--- src/rtl/dual_port_ram_arbiter.sv ---
// dual_port_ram_arbiter: round-robin sharing of both dual-port RAM ports among NUM_REQ clients.
// Define RAM_ARB_COLLISION_CNT_EN to build the saturating same-address collision counter.
module dual_port_ram_arbiter #(
    parameter int NUM_REQ = 4,
    parameter int ADDR_W  = 8,
    parameter int DATA_W  = 8,
    parameter int IDX_W   = 2
) (
    input  logic                      clk,
    input  logic                      reset,
    input  logic [NUM_REQ-1:0]        req,
    input  logic [NUM_REQ-1:0]        we,
    input  logic [NUM_REQ*ADDR_W-1:0] addr,
    input  logic [NUM_REQ*DATA_W-1:0] wdata,
    output logic [NUM_REQ-1:0]        gnt,
    output logic [NUM_REQ-1:0]        rvalid,
    output logic [NUM_REQ*DATA_W-1:0] rdata,
    output logic                      write_en_a,
    output logic                      write_en_b,
    output logic [ADDR_W-1:0]         address_a,
    output logic [ADDR_W-1:0]         address_b,
    output logic [DATA_W-1:0]         data_in_a,
    output logic [DATA_W-1:0]         data_in_b,
    input  logic [DATA_W-1:0]         data_out_a,
    input  logic [DATA_W-1:0]         data_out_b,
    output logic [15:0]               collision_cnt
);
    logic               a_vld, b_vld, hazard, gnt_b;
    logic [IDX_W-1:0]   a_idx, b_idx, last, rr_ptr, rr_nxt;
    logic [ADDR_W-1:0]  a_addr, b_addr;
    logic               tag_a_v, tag_b_v;
    logic [IDX_W-1:0]   tag_a_i, tag_b_i;
    logic [NUM_REQ-1:0] rv_nxt;

    function automatic logic [IDX_W-1:0] wrap(input int v);
        return IDX_W'(v % NUM_REQ);
    endfunction

    always_comb begin
        a_vld = 1'b0;
        b_vld = 1'b0;
        a_idx = '0;
        b_idx = '0;
        for (int k = 0; k < NUM_REQ; k++) begin
            if (req[wrap(int'(rr_ptr) + k)]) begin
                if (!a_vld) begin
                    a_vld = 1'b1;
                    a_idx = wrap(int'(rr_ptr) + k);
                end else if (!b_vld) begin
                    b_vld = 1'b1;
                    b_idx = wrap(int'(rr_ptr) + k);
                end
            end
        end
        a_addr = addr[a_idx*ADDR_W +: ADDR_W];
        b_addr = addr[b_idx*ADDR_W +: ADDR_W];
        // port B is left idle rather than handed to a later requester
        hazard = a_vld && b_vld && (a_addr == b_addr) && (we[a_idx] || we[b_idx]);
        gnt_b = b_vld && !hazard;
        gnt = '0;
        if (a_vld) gnt[a_idx] = 1'b1;
        if (gnt_b) gnt[b_idx] = 1'b1;
        last = gnt_b ? b_idx : a_idx;
        rr_nxt = a_vld ? wrap(int'(last) + 1) : rr_ptr;
        write_en_a = a_vld && we[a_idx];
        address_a = a_vld ? a_addr : '0;
        data_in_a = a_vld ? wdata[a_idx*DATA_W +: DATA_W] : '0;
        write_en_b = gnt_b && we[b_idx];
        address_b = gnt_b ? b_addr : '0;
        data_in_b = gnt_b ? wdata[b_idx*DATA_W +: DATA_W] : '0;
        rv_nxt = '0;
        if (tag_a_v) rv_nxt[tag_a_i] = 1'b1;
        if (tag_b_v) rv_nxt[tag_b_i] = 1'b1;
    end

    always_ff @(posedge clk or negedge reset) begin
        if (!reset) begin
            rr_ptr  <= '0;
            tag_a_v <= 1'b0;
            tag_b_v <= 1'b0;
            tag_a_i <= '0;
            tag_b_i <= '0;
            rvalid  <= '0;
            rdata   <= '0;
        end else begin
            rr_ptr  <= rr_nxt;
            tag_a_v <= a_vld && !we[a_idx];
            tag_a_i <= a_idx;
            tag_b_v <= gnt_b && !we[b_idx];
            tag_b_i <= b_idx;
            rvalid  <= rv_nxt;
            for (int i = 0; i < NUM_REQ; i++) begin
                if (tag_a_v && tag_a_i == IDX_W'(i))
                    rdata[i*DATA_W +: DATA_W] <= data_out_a;
                else if (tag_b_v && tag_b_i == IDX_W'(i))
                    rdata[i*DATA_W +: DATA_W] <= data_out_b;
            end
        end
    end

`ifdef RAM_ARB_COLLISION_CNT_EN
    always_ff @(posedge clk or negedge reset) begin
        if (!reset)
            collision_cnt <= '0;
        else if (hazard && collision_cnt != 16'hFFFF)
            collision_cnt <= collision_cnt + 16'd1;
    end
`else
    assign collision_cnt = '0;
`endif
endmodule

--- config.mk ---
export PLATFORM = asap7
export DESIGN_NAME = dual_port_ram_arbiter
export DESIGN_NICKNAME = d
export VERILOG_FILES = /design/src/rtl/dual_port_ram_arbiter.sv
export SDC_FILE = /design/constraint.sdc
export NUM_CORES = 1
export LEC_CHECK = 0
export BUFFER_PORTS_ARGS = -buffer_cell BUFx4_ASAP7_75t_R
export CORE_MARGIN = 1
export CORE_UTILIZATION = 40
export CORNER = TC
export DETAILED_ROUTE_END_ITERATION = 8
export GPL_ROUTABILITY_DRIVEN = 1
export MAX_ROUTING_LAYER = M5
export PLACE_DENSITY_LB_ADDON = 0.08
export RECOVER_POWER = 50
export SLEW_MARGIN = 20
export SYNTH_ARGS = -nofsm -noshare
export SYNTH_HDL_FRONTEND = slang
export SYNTH_SLANG_ARGS = --single-unit
export TNS_END_PERCENT = 100
--- constraint.sdc ---
# times in ps, capacitances in fF
create_clock -name clk -period 1720 [get_ports clk]
set_input_delay 344 -clock clk [delete_from_list [all_inputs] [get_ports clk]]
set_output_delay 344 -clock clk [all_outputs]
set_load 2 [all_outputs]
== Word level (Yosys, flattened, before mapping) ==
Index checks and enable logic that the tools add are counted.
Cells by class
  add/subtract/negate cells: 4
  multiply operators: 0
  div/mod/pow operators: 0
  order comparisons: 12
  eq/ne operators: 7
  shift operators: 4
  muxes and demuxes: 62
  bitwise logic cells: 2
  reduce and logical (&&, ||, !) cells: 30
Operators by type and width (number)
  $shiftx 32x6->8: 4
  $mux 8: 12
  $mux 2: 16
  $lt 2x3->1 const B: 8
  $logic_and 1x1->1: 20
  $mux 1: 20
  $mux 4: 4
  $bmux 1 s2: 6
  $demux 1 s2: 4
  $eq 2x2->1 const B: 4
  $eq 8x8->1: 1
  $ge 2x1->1 const B: 4
  $or 4x4->4: 2
  $reduce_bool 2->1: 4
  $add 2x1->2 const B: 2
  $add 2x2->2 const B: 2
  $eq 2x1->1 const B: 2
  $logic_not 2->1: 2
  $logic_not 1->1: 3
  $logic_or 1x1->1: 1
Word-level totals
  flip-flop bits (word level): 44
  latch bits: 0
  bits in writable memories: 0
  bits in read-only memories: 0
  output and inout bits: 90
  logic and storage cells: 131
  memories kept: 0

== Longest topological paths before layout ==
Gate-level depths: netlist of run 1.
  word-level depth: 19
  gate-level depth with buffers: 14
  mapped depth without buffers: 11

== Worst setup path before layout of run 1 ==
Ideal clock, no wire load.
  path type: input to output
  start point: input port req[3]
  end point: output port data_in_b[0]
  arrival: 722.2 ps
  slack: 653.8 ps
  stages: 13
  buffers on the path: 3
  cell sequence: BUFx4f > OAI21x1 > AND4x2 > OR3x1 > BUFx6f > AND3x1 > OR4x1 > OA211x2 > AO211x2 > OR4x1 > OA21x2 > BUFx6f > OA211x2
Between the ends
  cells in the longest elaborated chain, start to end: 18
  elaborated cells between the ends (all ways): 48
  those cells by class: eq/ne (1); shift (3); mux (38); reduce/logical (6)
RTL lines
  start, declared: line 11  | input logic [NUM_REQ-1:0] req,
  $bmux 1 s2: line 45  | if (req[wrap(int'(rr_ptr) + k)]) begin
  $mux 1 (implied by the code): line 45
  $mux 1: line 45
  $mux 2 / $mux 1 (equally long branches): line 46  | if (!a_vld) begin
  $mux 2 / $mux 1 (equally long branches): line 45
  $mux 2: line 49  | end else if (!b_vld) begin
  $mux 2: line 46
  $mux 2: line 45
  [2 not listed]
  $mux 2: line 45
  $shiftx 32x6->8 / $bmux 1 s2 (equally long branches): line 56, 58
  $eq 8x8->1 / $mux 1 (equally long branches): line 58  | hazard = a_vld && b_vld && (a_addr == b_addr) && (we[a_idx] || we[b_idx]);
  $logic_and 1x1->1 / $logic_or 1x1->1 (equally long branches): line 58
  $logic_and 1x1->1: line 58
  $logic_not 1->1: line 59  | gnt_b = b_vld && !hazard;
  $logic_and 1x1->1: line 59
  $mux 8 (*): line 70  | data_in_b = gnt_b ? wdata[b_idx*DATA_W +: DATA_W] : '0;
  end, declared: line 23  | output logic [DATA_W-1:0] data_in_b,
Every way passes the cells marked *; elsewhere a longest branch is shown, timed or not. The select of a mux whose other input is x is not followed.

== Final worst setup path of run 1 ==
  start point: input port req[3]
  end point: output port data_in_b[2]
The elaborated chain is that of the path after synthesis.

==> out/results.txt, run 1 <==
Post-synth ARST share: 100.0%
Post-CTS Resized: 0
Max-slew headroom: 37.37%
Mapped Avg Cell Area: 0.1170 um^2
Critical Path RT: 1376 ps
WHS Endpoint: rvalid[2]
# clock sinks: 44
status: finished clean
number of global-route vias before repair: 5807
fmax: 747.4 MHz
power share of the combinational group: 76.2%
Final GP Congestion: 0.6263
Lkg Pwr: 64.20 nW
DR top layer: M5
via count: 6153
M3 wire length: 891 um
Reg-to-Reg End: rr_ptr[0]
hold slack: 82.44 ps
Hold Path Origin: tag_b_v
Yosys reg bits: 44
I/O Buffers: 163
P_int: 0.2066 mW
Clock Latency Late Sink: 56 ps
Routed WL: 1944 um
Nets: 841
CTS tree: built
Max Clock Skew: 2.879 ps
Synth Instances: 581
Inserted Diodes: 0
most instantiated cells after synthesis: INVx1, AO21x1, OA211x2, BUFx2
final hold violation count: 0
most frequent cell after synthesis: INVx1
share of cells above drive strength 1: 47.87%
core box area: 164.5 um^2
Post-Syn Area: 67.97 um^2
largest net degree at the start of global routing: 45
Detailed Place HPWL: 1423 um
sw power: 0.1435 mW
Die Ht: 15.04 um
Initial DRT Pass Iterations: 4
Post-DRT Antenna Nets: 0
WL M2: 724 um
startpoint type of the worst setup path: input pin
die area: 226.1 um^2
Pins Over Slew Limit: 0
DR WL M4: 245 um
Data arrival, critical path: 994 ps
yosys warns: 1
Root Driver: BUFx4
most area-hungry cell type in the Yosys netlist: DFFASRHQNx1
Worst Tran Pin Value: 200.4 ps
Sequential Power Share: 18.8%
chip width: 15.04 um
Worst Reg-to-Reg Cells: 11
WS Path Type: input pin to output port
Overall Global Routing Usage: 13.22%
drt drc: 0
drt via density: 7.273
post-cts hold buffer count: 0
PwrDens: 4080 nW/um^2
Worst setup EP type: output port
hold depth: 2
Setup TNS: 0 ps
worst flop-to-flop path startpoint: rr_ptr[0]
Setup-failing EPs final: 0
Max-cap violations: 0
first-pass GRT wire length: 3000 um
htree depth: 2
Yosys top cell area share: 24.54%
Area Growth Syn to Fin: 26.25%
Reg2Reg Setup Slack: 1052 ps
postcts setup bufs: 0
CTS buffer count: 5
Finished Layout Cells: 846
Reg clk slew, reported paths: 24 ps
Synth area leaders: DFFASRHQNx1, OA211x2, AO21x1, OA21x2, AND2x2
clock power share: 5.0%
WL/cell: 2.298 um
VDD IR-drop max: 0.8092 mV
Hold Crit Class: flop to flop
RSZ-0062 raised after global routing: false
DRT iter0 DRCs: 177
clock period minus worst slack: 1338 ps
final period utilization: 77.79%
Max clock buf depth: 2
switching share of power: 40.98%
Site Rows: 47
sequential share of the synthesized area: 24.54%
grt ovf: 0
Filler cells: 926
Tot Pwr: 0.3501 mW
DP Cell Count: 838
Unique masters post-synth: 39
worst-path maximum fanout: 29
Initial Util: 41.33%
IO Pins: 180
Primary FF master, synth: DFFASRHQNx1
-- placed cells by master (no fill, tap or decap), types with 22 or more instances in the layout --
master       synthesis  final
AND3x1              37     37
AO21x1              57     57
TIEHIx1              1     44
INVx1               69     69
AND2x2              41     41
BUFx4                0    167
DFFASRHQNx1         44     44
OA21x2              44     44
OR3x1               22     22
NAND2x1             36     36
OA211x2             56     56
-- worst max-delay path, stage by stage --
cell and delay (ps):
BUFx4 41, INVx2 24, AO21x1 26, AO22x1 25, AO21x1 83, INVx1 130, AOI211x1 48, OA211x2 46
AO211x2 26, OR4x1 41, OA21x2 53, OA211x2 58, BUFx4 29
-- kinds of logic after synthesis --
| kind of cell | after synthesis | synth area share (%) |
|---|---|---|
| flip-flops | 44 | 24.54 |
| other | 2 | 0.1287 |
| buffers and inverters | 131 | 12.03 |
| XOR/XNOR | 9 | 2.124 |
| AO/OA/AOI/OAI | 215 | 37.26 |
| AND/OR/NAND/NOR | 180 | 23.92 |
-- power by group through the flow --
stage / combinational (mW) / sequential (mW) / clock (mW)
floorplan: 0.203 / 0.0628 / 0
global placement: 0.265 / 0.0663 / 0
detailed placement: 0.266 / 0.0666 / 0
CTS: 0.267 / 0.0656 / 0.0180
global route: 0.279 / 0.0668 / 0.0188
finish: 0.267 / 0.0657 / 0.0177
-- area by class of cell --
type / instances / area [um^2] / area share [%]
tie: 60 / 2.624 / 3.058
clock buffer: 8 / 0.8311 / 0.9684
timing repair buffer: 165 / 16.78 / 19.55
inverter: 71 / 3.135 / 3.653
sequential: 44 / 16.68 / 19.44
tap: 94 / 2.741 / 3.194
multi-input combinational: 404 / 43.03 / 50.14
-- routing by layer --
metal  vias up  GRT usage [%]
M7           -              -
M6           0              -
M5           0          3.076
M4          90          4.976
M3         476          19.41
M2        3276          22.32
M1        2311              -
-- per-stage QoR --
| stage | setup slack, ps | util [%] | cell area, um^2 |
|---|---|---|---|
| 6_report | 382.0 | 52.18 | 85.82 |
| 5_1_grt | 359.5 | 52.18 | 85.82 |
| 4_1_cts | 391.7 | 52.20 | 85.85 |
| 3_5_place_dp | 394.8 | 51.69 | 85.02 |
| 3_3_place_gp | 397.5 | 51.69 | 85.02 |
| 2_1_floorplan | 653.8 | - | 70.51 |
-- flip-flops by register name, summed over array words and instances (netlist names) --
name     flops
rdata       32
rvalid       4
tag_a_v      1
tag_b_i      2
tag_a_i      2
tag_b_v      1
rr_ptr       2
-- how the worst max path moves through the flow --
stage / start / endpoint / slack [ps] / cells past startpoint
2_1_floorplan: req[3] / data_in_b[0] / 654 / 13
3_3_place_gp: req[3] / data_in_b[2] / 398 / 13
3_5_place_dp: req[3] / data_in_b[2] / 395 / 13
4_1_cts: req[3] / data_in_b[2] / 392 / 13
5_1_grt: req[3] / data_in_b[2] / 360 / 13
6_report: req[3] / data_in_b[2] / 382 / 13
No activity file was read; power rests on OpenSTA's default activity.
==> run 2, diff against run 1 <==
==> constraint.sdc (replaced) <==
# times in ps, capacitances in fF
create_clock -name clk -period 1260 [get_ports clk]
set_input_delay 252 -clock clk [delete_from_list [all_inputs] [get_ports clk]]
set_output_delay 252 -clock clk [all_outputs]
set_load 2 [all_outputs]
==> run 2 against run 1 <==
Against the previous run: design area increased by 0.14%; die area unchanged; sequential power increased by 37%; combinational power increased by 36%; first-iteration DRC count down 4.0%; clock power rose by 41%.
==> out/results.txt, run 2 (synthesis gave the netlist of run 1 again) <==
status: finished clean
Root Driver: BUFx4
Nets: 842 (+0.12%)
IO Pins: 180 (unchanged)
Critical Path RT: 1008 ps (-368 ps)
most common cell after layout, fill and taps aside: BUFx4
I/O Buffers: 163 (unchanged)
postcts setup bufs: 0 (unchanged)
max reg flops: 32 (unchanged)
grt ovf: 0 (unchanged)
M3 wire length: 864 um (-3.0%)
Hold Crit Class: flop to flop
Post-DRT Antenna Nets: 0 (unchanged)
fin worst setup slack: 170.1 ps (-211.9 ps)
Max Clock Skew: 3.804 ps (+0.9257 ps)
Overall Global Routing Usage: 13.17% (-0.051 points)
Finished Layout Cells: 846 (unchanged)
post-cts hold buffer count: 0 (unchanged)
VDD IR-drop max: 1.189 mV (+47%)
Max-cap violations: 0 (unchanged)
Largest regs: rdata: 32 flops, rvalid: 4 flops
Data arrival, critical path: 838 ps (-156 ps)
WS Path Type: input pin to output port
Reg2Reg Setup Slack: 661 ps (-391 ps)
Detailed Place HPWL: 1420 um (-0.18%)
clock period minus worst slack: 1090 ps
Max clock buf depth: 2 (unchanged)
drt drc: 0 (unchanged)
core box area: 164.5 um^2 (unchanged)
Worst Tran Pin Value: 198.3 ps (-2.126 ps)
PwrDens: 5571 nW/um^2 (+37%)
Reg clk slew, reported paths: 23 ps (about the same)
Pins Over Slew Limit: 0 (unchanged)
largest net degree at the start of global routing: 45 (unchanged)
Setup-failing EPs final: 0 (unchanged)
Final GP Congestion: 0.6274 (+0.18%)
Max-slew headroom: 38.04% (+0.66 points)
Lkg Pwr: 64.41 nW (+0.32%)
die area: 226.1 um^2 (unchanged)
fmax: 917.5 MHz
Inserted Diodes: 0 (unchanged)
Worst setup EP type: output port
DR WL M4: 244 um (-0.41%)
via count: 6224 (+1.2%)
Initial DRT Pass Iterations: 4 (unchanged)
WL M2: 732 um (+1.1%)
Site Rows: 47 (unchanged)
CTS buffer count: 5 (unchanged)
DP Cell Count: 839 (+0.12%)
Initial Util: 41.33% (unchanged)
share of cells above drive strength 1: 47.87% (unchanged)
WL/cell: 2.281 um (-0.72%)
chip width: 15.04 um (unchanged)
Top reg by flops: rdata
Clock Latency Late Sink: 57 ps (about the same)
drt via density: 7.357 (+1.2%)
first-pass GRT wire length: 2991 um (-0.30%)
Die Ht: 15.04 um (unchanged)
Setup TNS: 0 ps (unchanged)
final period utilization: 86.50%
Post-CTS Resized: 0 (unchanged)
startpoint type of the worst setup path: input pin
Routed WL: 1930 um (-0.72%)
CTS tree: built
final hold violation count: 0 (unchanged)
number of global-route vias before repair: 5883 (+1.3%)
worst slack at placement: 178.6 ps (-216.3 ps)
most frequent cells in the layout: BUFx4, INVx1, AO21x1, OA211x2
worst-path maximum fanout: 29 (unchanged)
Area Growth Syn to Fin: 26.43%
htree depth: 2 (unchanged)
RSZ-0062 raised after global routing: false
DRT iter0 DRCs: 170 (-4.0%)
# clock sinks: 44 (unchanged)
run 2: cell count changes in the layout (fill, tap and decap cells not counted):
cell | before | now
BUFx3 | 2 | 3
BUFx2 | 3 | 1
BUFx8 | 1 | 2
run 2: layout make-up:
| cell class | instances | area (um^2) |
|---|---|---|
| flip-flops and latches | 44 | 16.68 |
| repair buffers | 166 | 16.87 |
| clock buffers | 7 | 0.8602 |
| inverters | 71 | 3.135 |
| well taps | 94 | 2.741 |
| tie cells | 60 | 2.624 |
| multi-input cells | 404 | 43.03 |
| fillers | 953 | 78.53 |
run 2: metal layers:
layer	part of all wire, %	track usage [%]
M2	38	23.64
M7	0	-
M6	0	-
M3	45	18.91
M5	4.6	3.239
M4	13	3.810
run 2: report_power, final:
part / internal (mW) / switching [mW] / leakage, nW / total [mW]
Sequential: 0.0729 / 0.0168 / 7.87 / 0.0897
Clock: 0.0125 / 0.0124 / 1.07 / 0.0249
Combinational: 0.198 / 0.166 / 55.5 / 0.364
run 2: metrics by stage:
step | util (%) | total power, mW | instance area, um^2 | hold slack, ps
floorplan | - | 0.3632 | 70.51 | 78.25
global placement | 51.75 | 0.4526 | 85.10 | 84.94
detailed placement | 51.75 | 0.4540 | 85.10 | 85.54
CTS | 52.27 | 0.4798 | 85.96 | 81.10
global route | 52.25 | 0.4979 | 85.93 | 85.53
finish | 52.25 | 0.4787 | 85.93 | 81.42
run 2: critical path, cell delays in order:
cell and delay (ps):
BUFx4 40, INVx2 25, AO21x1 27, AO22x1 26, AO21x1 23, BUFx3 38
INVx1 90, AOI211x1 46, OA211x2 45, AO211x2 25, OR4x1 41, OA21x2 53
OA211x2 56, BUFx4 29
run 2: final timing paths:
check,to,depth (start not counted),from
setup / recovery,data_in_b[2],14,req[3]
hold / removal,rvalid[2],2,tag_b_v
setup reg to reg,rr_ptr[0],12,rr_ptr[0]
hold reg to reg,rvalid[2],2,tag_b_v
max in group asynchronous,rdata[26],1,reset
min in group asynchronous,rdata[23],1,reset
==> run 3, diff against run 2 <==
--- a/config.mk
+++ b/config.mk
@@ -6,6 +6,7 @@
 export NUM_CORES = 1
 export LEC_CHECK = 0
 export BUFFER_PORTS_ARGS = -buffer_cell BUFx4_ASAP7_75t_R
+export CAP_MARGIN = 20
 export CORE_MARGIN = 1
 export CORE_UTILIZATION = 40
 export CORNER = TC
==> constraint.sdc (replaced) <==
# times in ps, capacitances in fF
create_clock -name clk -period 1260 [get_ports clk]
set_input_delay 252 -clock clk [delete_from_list [all_inputs] [get_ports clk]]
set_output_delay 252 -clock clk [all_outputs]
set_load 0.5 [all_outputs]
==> run 3 against run 2 <==
Against the previous run: power shrank 4.9%; non-clock buffer count is the same; combinational power shrank 6.3%; via count shrank 0.43%; maximum frequency is essentially flat; routed wire length grew 0.98%; worst hold slack gained 0.75 ps; critical path type unchanged; critical endpoint is now data_in_b[3]; highest routed layer unchanged.
==> out/results.txt, run 3 (synthesis gave the netlist of run 1 again) <==
status: finished clean
VDD IR-drop max: 1.263 mV (+6.2%)
via count: 6197 (-0.43%)
RSZ-0062 raised after global routing: false
clock power share: 5.3% (about the same)
Max clock buf depth: 2 (unchanged)
Site Rows: 47 (unchanged)
CP Launch Point: req[3]
I/O Buffers: 163 (unchanged)
Largest regs: rdata: 32 flops, rvalid: 4 flops
power share of the combinational group: 75.0% (-1.1 points)
worst-path cell chain: BUFx4, INVx2, AO21x1, AO22x1, AO21x1, BUFx3, INVx1, AOI211x1, OA211x2, AO211x2, OR4x1, OA21x2, OA211x2, BUFx4
drt via density: 7.316 (-0.55%)
Worst Reg-to-Reg Cells: 12 (unchanged)
postcts setup bufs: 0 (unchanged)
CTS tree: built
Max-cap violations: 0 (unchanged)
Sequential Power Share: 19.7% (+1.0 points)
sw power: 0.1736 mW (-11%)
Finished Layout Cells: 847 (+0.12%)
most frequent cells in the layout: BUFx4, INVx1, AO21x1, OA211x2
crit path capture: data_in_b[3]
fin worst setup slack: 170.1 ps (-0.04700 ps)
Post-CTS Resized: 0 (unchanged)
Reg2Reg Setup Slack: 659 ps (-2 ps)
Hold Crit Class: flop to flop
WS Path Type: input pin to output port
clock period minus worst slack: 1090 ps (+0.04700 ps)
chip width: 15.04 um (unchanged)
htree depth: 2 (unchanged)
final period utilization: 86.50% (about the same)
Initial DRT Pass Iterations: 4 (unchanged)
max reg flops: 32 (unchanged)
Nets: 842 (unchanged)
post-cts hold buffer count: 0 (unchanged)
# clock sinks: 44 (unchanged)
DRT iter0 DRCs: 143 (-16%)
Tot Pwr: 0.4551 mW (-4.9%)
Worst Tran Pin Value: 201.7 ps (+3.401 ps)
crit path max-delay cell type: INVx1
worst slack at placement: 182.5 ps (+3.934 ps)
Area Growth Syn to Fin: 26.38% (about the same)
Max-slew headroom: 36.98% (-1.1 points)
first-pass GRT wire length: 2994 um (+0.10%)
Worst setup EP type: output port
most common cell after layout, fill and taps aside: BUFx4
Max Clock Skew: 3.747 ps (-0.05696 ps)
Critical Path RT: 1008 ps (about the same)
Reg clk slew, reported paths: 25 ps (about the same)
final hold violation count: 0 (unchanged)
worst flop-to-flop path startpoint: rr_ptr[0]
grt ovf: 0 (unchanged)
core box area: 164.5 um^2 (unchanged)
Pins Over Slew Limit: 0 (unchanged)
CTS buffer count: 5 (unchanged)
Inserted Diodes: 0 (unchanged)
hold slack: 82.17 ps (+0.7489 ps)
Setup-failing EPs final: 0 (unchanged)
PwrDens: 5298 nW/um^2 (-4.9%)
Initial Util: 41.33% (unchanged)
Setup TNS: 0 ps (unchanged)
Clock Latency Late Sink: 57 ps (about the same)
Util after Layout: 52.23% (about the same)
Overall Global Routing Usage: 13.17% (about the same)
P_int: 0.2814 mW (-0.64%)
worst-path maximum fanout: 29 (unchanged)
Top reg by flops: rdata
largest stage delay on the critical path: 91 ps (about the same)
Data arrival, critical path: 838 ps (about the same)
number of global-route vias before repair: 5837 (-0.78%)
share of cells above drive strength 1: 47.94% (+0.069 points)
Post-Layout Inst Area: 85.91 um^2 (about the same)
Detailed Place HPWL: 1439 um (+1.3%)
Root Driver: BUFx4
Hold Path Origin: tag_b_v
startpoint type of the worst setup path: input pin
Post-DRT Antenna Nets: 0 (unchanged)
switching share of power: 38.15% (-2.7 points)
Die Ht: 15.04 um (unchanged)
Routed WL: 1949 um (+0.98%)
Lkg Pwr: 64.31 nW (-0.16%)
placed cell areas: 85.10 um^2 (unchanged)
largest net degree at the start of global routing: 45 (unchanged)
fmax: 917.5 MHz (about the same)
drt drc: 0 (unchanged)
IO Pins: 180 (unchanged)
die area: 226.1 um^2 (unchanged)
Final GP Congestion: 0.6266 (-0.13%)
DP Cell Count: 839 (unchanged)
Reg-to-Reg End: rr_ptr[0]
WL/cell: 2.301 um (+0.87%)
## run 3: cell count changes in the layout (fill, tap and decap cells not counted), sizes merged
cell	delta
BUF	+1
## run 3: routing by layer
layer	track usage (%)	wire length [um]	part of all wire, %	vias to the layer above
M3	19.75	906	46	481
M6	-	0	0	0
M7	-	0	0	-
M5	2.913	80	4.1	0
M2	23.01	738	38	3318
M1	-	-	-	2313
M4	3.740	222	11	85
## run 3: how the worst min path moves through the flow
stage,endpoint,slack (ps),depth (start not counted)
after floorplan,rvalid[2],78,2
after global placement,rvalid[2],85,2
after detailed placement,rvalid[2],86,2
after CTS,rvalid[2],82,2
after global routing,rvalid[2],88,2
final,rvalid[2],82,2
## run 3: cell type report
class / instances / area (um^2)
Timing Repair Buffer: 166 / 16.87
Multi-Input combinational cell: 404 / 43.03
Fill cell: 951 / 78.56
Tap cell: 94 / 2.741
Inverter: 71 / 3.135
Tie cell: 60 / 2.624
Clock buffer: 8 / 0.8311
Sequential cell: 44 / 16.68
## run 3: power by group through the flow
stage / sequential [mW] / combinational, mW / clock (mW)
finish: 0.0896 / 0.341 / 0.0243
global route: 0.0911 / 0.356 / 0.0256
CTS: 0.0897 / 0.342 / 0.0245
detailed placement: 0.0909 / 0.340 / 0
global placement: 0.0905 / 0.339 / 0
floorplan: 0.0857 / 0.254 / 0
## run 3: critical path, delay by kind of cell
family / cells / cell delay [ps]
AOI/OAI and AO/OA: 8 / 301
buffers and inverters: 5 / 221
and+or+nand+nor: 1 / 41
